===== config.mk =====
export PLATFORM = ihp-sg13g2
export DESIGN_NAME = cmd_frame_splitter
export DESIGN_NICKNAME = d
export VERILOG_FILES = /design/src/rtl/cmd_frame_pkg.sv /design/src/rtl/frame_buf.sv /design/src/rtl/cmd_frame_splitter.sv
export SDC_FILE = /design/constraint.sdc
export NUM_CORES = 2
export LEC_CHECK = 0
export BUFFER_PORTS_ARGS = -buffer_cell sg13g2_buf_2
export CORE_MARGIN = 20
export CORE_UTILIZATION = 50
export CTS_BUF_LIST = sg13g2_buf_4
export CTS_CLUSTER_DIAMETER = 150
export DETAILED_ROUTE_END_ITERATION = 8
export PLACE_DENSITY = 0.68
export SETUP_SLACK_MARGIN = 0.3
export SYNTH_ARGS = -nofsm -noshare
export SYNTH_HDL_FRONTEND = slang
export SYNTH_HIERARCHICAL = 1
export SYNTH_SLANG_ARGS = --single-unit

===== constraint.sdc =====
create_clock -name clk -period 3.3 [get_ports clk]
set_input_delay 0.33 -clock clk [delete_from_list [all_inputs] [get_ports clk]]
set_output_delay 0.33 -clock clk [all_outputs]
set_load 0.02 [all_outputs]

===== src/rtl/cmd_frame_pkg.sv =====
// cmd_frame_pkg: shared state encoding, default header bytes and pointer sizing
package cmd_frame_pkg;
  typedef enum logic [2:0] {IDLE, HUNT, BODY, PEND, PEND2} state_t;
  localparam logic [7:0] DEF_HEAD = 8'hEB;
  localparam logic [7:0] DEF_FLAG = 8'h90;
  function automatic int ptr_w(input int aw);
    return aw + 1;
  endfunction
endpackage


===== src/rtl/frame_buf.sv =====
// frame_buf: frame buffer with write/commit/read pointers, last-byte flags and registered fwft output
module frame_buf
  import cmd_frame_pkg::*;
#(
  parameter int DW = 8,
  parameter int AW = 8
) (
  input  logic          clk,
  input  logic          rst_n,
  input  logic          we,
  input  logic [DW-1:0] wdata,
  input  logic          commit,
  input  logic          rewind,
  input  logic          rd_en,
  output logic          valid,
  output logic          last,
  output logic          full,
  output logic [DW-1:0] dout,
  output logic [AW:0]   usedw
);
  localparam int PW = ptr_w(AW);
  logic [DW-1:0] mem [2**AW];
  logic [2**AW-1:0] lastf;
  logic [PW-1:0] wr, cp, rd, wr_nx, rd_nx;
  logic [AW-1:0] lidx;
  assign valid = rd != cp;
  assign last = valid & lastf[rd[AW-1:0]];
  assign full = (wr ^ rd) == {1'b1, {AW{1'b0}}};
  assign usedw = wr - rd;
  assign wr_nx = wr + PW'(we);
  assign rd_nx = rd + PW'(valid & rd_en);
  assign lidx = wr_nx[AW-1:0] - AW'(1);
  always_ff @(posedge clk)
    if (we) mem[wr[AW-1:0]] <= wdata;
  always_ff @(posedge clk or negedge rst_n)
    if (!rst_n) begin
      wr <= '0;
      cp <= '0;
      rd <= '0;
      lastf <= '0;
      dout <= '0;
    end else begin
      wr <= rewind ? cp : wr_nx;
      rd <= rd_nx;
      dout <= (we && wr[AW-1:0] == rd_nx[AW-1:0]) ? wdata : mem[rd_nx[AW-1:0]];
      if (we) lastf[wr[AW-1:0]] <= 1'b0;
      if (commit) begin
        cp <= wr_nx;
        lastf[lidx] <= 1'b1;
      end
    end
endmodule


===== src/rtl/cmd_frame_splitter.sv =====
// cmd_frame_splitter: extracts header-delimited command frames from a byte stream and releases whole frames
module cmd_frame_splitter
  import cmd_frame_pkg::*;
#(
  parameter int            DW      = 8,
  parameter logic [DW-1:0] HEAD    = DW'(DEF_HEAD),
  parameter logic [DW-1:0] FLAG    = DW'(DEF_FLAG),
  parameter int            AW      = 8,
  parameter int            MAX_LEN = 256,
  parameter int            TIMEOUT = 12000
) (
  input  logic          clk,
  input  logic          rst_n,
  input  logic          wen,
  input  logic [DW-1:0] din,
  input  logic          ready,
  output logic          valid,
  output logic [DW-1:0] dout,
  output logic          cmdend,
  output logic          drop,
  output logic [AW:0]   usedw
);
  localparam int LW = $clog2(MAX_LEN + 1);
  localparam int TW = $clog2(TIMEOUT + 1);
  state_t state, state_nx;
  logic [LW-1:0] len, len_nx;
  logic [TW-1:0] tcnt;
  logic [DW-1:0] hold, hold_nx, wdata;
  logic we, wr_req, commit, rewind, full, tout, counting;
  assign counting = state inside {HUNT, BODY, PEND};
  assign tout = counting && !wen && tcnt == TW'(TIMEOUT - 1);
  always_ff @(posedge clk or negedge rst_n)
    if (!rst_n) begin
      state <= IDLE;
      len <= '0;
      hold <= '0;
      tcnt <= '0;
      drop <= 1'b0;
    end else begin
      state <= state_nx;
      len <= len_nx;
      hold <= hold_nx;
      drop <= rewind;
      tcnt <= (wen || !counting || tout) ? '0 : tcnt + TW'(1);
    end
  always_comb begin
    state_nx = state;
    len_nx = len;
    hold_nx = hold;
    wr_req = 1'b0;
    wdata = HEAD;
    commit = 1'b0;
    case (state)
      IDLE: if (wen && din == HEAD) state_nx = HUNT;
      HUNT:
        if (wen) begin
          state_nx = din == FLAG ? BODY : din == HEAD ? HUNT : IDLE;
          len_nx = '0;
        end else if (tout) state_nx = IDLE;
      BODY:
        if (wen) begin
          state_nx = din == HEAD ? PEND : BODY;
          wr_req = din != HEAD;
          wdata = din;
        end else if (tout) begin
          commit = len != '0;
          state_nx = IDLE;
        end
      PEND:
        if (wen) begin
          state_nx = din == FLAG ? BODY : din == HEAD ? PEND : PEND2;
          commit = din == FLAG && len != '0;
          wr_req = din != FLAG;
          hold_nx = din;
          if (din == FLAG) len_nx = '0;
        end else if (tout) begin
          wr_req = 1'b1;
          commit = 1'b1;
          state_nx = IDLE;
        end
      PEND2: begin
        wr_req = 1'b1;
        wdata = hold;
        state_nx = BODY;
      end
      default: state_nx = IDLE;
    endcase
    rewind = wr_req && (full || len == LW'(MAX_LEN));
    we = wr_req && !rewind;
    if (we) len_nx = len + LW'(1);
    if (rewind) begin
      commit = 1'b0;
      state_nx = IDLE;
    end
  end
  frame_buf #(.DW(DW), .AW(AW)) u_buf (
    .clk(clk),
    .rst_n(rst_n),
    .we(we),
    .wdata(wdata),
    .commit(commit),
    .rewind(rewind),
    .rd_en(ready),
    .valid(valid),
    .last(cmdend),
    .full(full),
    .dout(dout),
    .usedw(usedw)
  );
endmodule


==> run summary <==
Total Power -> 70,600 uW
Switching share of total power -> 0.2569
Distinct cells, synth -> 41
CP Data Arrival Time -> 4.19 ns
Post-DP HPWL -> 461,400 um
Final #Nets -> 12,863
CP endpoint kind -> flop
Status -> complete, but fails checks
Synth top cells by count -> 2,457 x mux2_1, 2,374 x dfrbpq_1, 871 x buf_1, 841 x o21ai_1, 487 x nand2_1
# rows -> 172
Post-synthesis area per instance -> 22.44 um2
Initial DRC Count -> 7,866
Vias in the first global route -> 89,521
Power Density -> 286.6 nW/um2
Synth top area cells -> dfrbpq_1 54%, mux2_1 21%, mux4_1 5.5%
Tap Count -> 0
Area share of the largest cell type after synthesis -> 0.5396
CTS tree -> done
Initial antenna violation count -> 11
Clock-pin slew on the worst setup and hold paths -> 0.07 ns
CTS sink cnt -> 2,374
Drt via density -> 6.934
Initial core utilization -> 0.5052
Seq/Total Area, Yosys -> 0.5396
Worst-Margin Slew -> 0.8275 ns
Residual DRC count -> 0
Worst Slack Setup Final -> -0.2097 ns
Layout cell share with drive strength beyond 1 -> 0.1166
Tmin final -> 3.510 ns
Ys flop type -> dfrbpq_1
Switching pwr -> 18,130 uW
GPL Wtd Cong -> 0.6061
CTS max path bufs -> 4
Clk network pwr share -> 0.161
Fin area -> 246,400 um2
Root Driver -> buf_4
# fillers -> 21,243
Vias -> 89,371
Slew Limit Fails -> 0
Number of antenna-violating nets in the routed design -> 0
Util after Layout -> 0.5775
Post-synthesis register bit count -> 2,374
Final hold vios -> 0
Worst R2R Start -> u_buf/rd[0]
Leakage -> 12.72 uW
Netlist Area Pre-Place -> 215,500 um2
Gr ovfl total -> 0
Slew HR -> 0.6700
Top Ports -> 32
Clk Latency, worst-skew pair -> 0.81 ns
Count leader, synth -> mux2_1
Worst setup startpoint -> u_buf/rd[0]
Max cap viols -> 0
Max IR drop VDD -> 11.93 mV
Reg2Reg Depth -> 21
Dpl cell area -> 234,800 um2
Comb power frac -> 0.288
Synth Instances -> 9,604
Total GRT Usage -> 0.1528
CTS Buf Count -> 379
Metal2 wire length -> 267,800 um
Die span in y -> 696.5 um
Hold Startpoint -> wen
Critical Path RT -> 3.98 ns
# port buffers -> 31
Die width -> 696.5 um
Placed insts -> 12,280
Crit Path Class -> flop to flop
Setup violators final -> 9
Finished Layout Cells -> 12,889
Largest net degree at the start of global routing -> 17
Die footprint -> 485,200 um2
Syn. warnings -> 4
Setup TNS -> -0.7355 ns
Hold path depth -> 4
Routed length on Metal3 -> 270,200 um
Crit share post-route -> 1.064
First-pass GRT wire length -> 821,800 um
Crit path max fanout -> 8
Failing checks -> fanout limit, setup timing
Critical Path Start Type -> flop
Hold crit path type -> input port to flop
P&R area growth vs syn -> 14.31%
Dominant cell type by area after synthesis -> dfrbpq_1
Int Pwr -> 52,450 uW
Post-Route WL -> 600,800 um
Layout Skew -> 0.06293 ns
Sequential Power Share -> 0.551
DR pass1 iterations -> 7
RSZ-0062 raised after global routing -> yes
H-tree depth -> 6
WL/cell -> 46.62 um
Core ar. -> 426,600 um2
Max-fanout violation count -> 3
Fmax -> 284.9 MHz
Area of the multi-input gates -> 86,700 um2
Register area -> 116,300 um2
Metal4 wire len -> 54,930 um
## sequential cells by signal, indices dropped and copies added, names as in the netlist
signal       cells
hold             8
u_buf/dout       8
state            3
u_buf/rd         9
u_buf/wr         9
drop             1
u_buf/lastf    256
u_buf/mem     2048
tcnt            14
u_buf/cp         9
len              9
## power groups by stage
| stage | Clock (uW) | Sequential, uW | Combinational [uW] |
|---|---|---|---|
| floorplan | 0 | 39500 | 11400 |
| global placement | 0 | 39600 | 17700 |
| detailed placement | 0 | 39600 | 17700 |
| CTS | 11100 | 38900 | 18900 |
| global route | 12200 | 38900 | 20800 |
| finish | 11300 | 38900 | 20300 |
## worst max-delay path, cell delays in order (launching register included)
cell and delay (ns):
dfrbpq_2 0.21, buf_1 0.07, buf_1 0.08, xnor2_1 0.13, nand4_1 0.18, buf_4 0.13
nor3_2 0.16, inv_4 0.07, buf_1 0.08, a221oi_1 0.25, buf_8 0.18, inv_2 0.12
buf_2 0.16, buf_2 0.18, a221oi_1 0.13, a22oi_1 0.19, a221oi_1 0.50, nor2_2 0.13
buf_8 0.11, a221oi_1 0.15, buf_2 0.17, nor4_2 0.05
## through the flow
stage          setup WS, ns  hold slack, ns
4_1_cts             0.03115        0.002325
3_5_place_dp        -0.4439          0.2753
5_1_grt             -0.3073         0.01154
2_1_floorplan        0.3017          0.2604
3_3_place_gp        -0.4506          0.2716
6_report            -0.2097          0.2038
## layer usage
metal   GRT usage  share of wire
Metal5   0.004289          0.013
Metal4    0.02512          0.091
Metal3     0.2550           0.45
Metal2     0.3351           0.45
## cell usage in the layout, fill, tap and decap left out, types with 46 or more instances in the layout
master,synthesis,final
a21oi_1,223,213
buf_2,151,517
mux4_1,310,310
a221oi_1,238,238
nor3_1,102,86
dfrbpq_1,2374,2368
inv_1,50,47
nand3_1,142,142
buf_16,41,46
buf_1,871,1088
nand4_1,48,48
buf_8,91,194
nand2b_1,69,67
nor2_1,437,411
mux2_1,2457,2447
a22oi_1,225,225
buf_4,75,586
o21ai_1,841,841
and2_1,107,100
nor2b_1,50,47
nand2_1,487,462
tiehi,1,2048
## final cells by class
cell class,count,share of cell area
inverter,53,0.001289
tie,2048,0.06033
antenna,14,0.0003093
multi-input combinational,5947,0.3519
timing repair buffer,2048,0.09023
sequential,2374,0.4721
clock inverter,4,0.0001473
clock buffer,401,0.02363
## kinds of logic (layout without fill, tap and decap cells)
group                     Yosys count  count (layout)  synth area share
muxes                            2767            2767            0.2617
DFF                              2374            2374            0.5396
and+or+nand+nor                  1569            1569           0.06037
AOI/OAI and AO/OA                1557            1557           0.07394
buffers and inverters            1282            2506           0.06071
xor gates and xnor gates           54              54          0.003637
other                               1            2062        0.00003368
## worst paths after layout
| check | endpoint | slack (ns) |
|---|---|---|
| worst max-delay path | u_buf/dout[7] | -0.21 |
| min in group asynchronous | u_buf/lastf[224] | 0.48 |
| worst min-delay path | state[0] | 0.20 |
| worst max register to register | u_buf/dout[7] | -0.21 |
| max in group asynchronous | u_buf/lastf[24] | 1.87 |
| worst min register to register | u_buf/mem[36][5] | 0.29 |
## repair_timing
action	in CTS	in global routing
setup endpoints to repair	1993	1486
pin swaps	94	92
hold buffers	12	6
gates cloned	0	0
setup buffers	97	75
hold endpoints to repair	26	6
gates resized for setup	344	300
(Power assumes the default switching activity.)
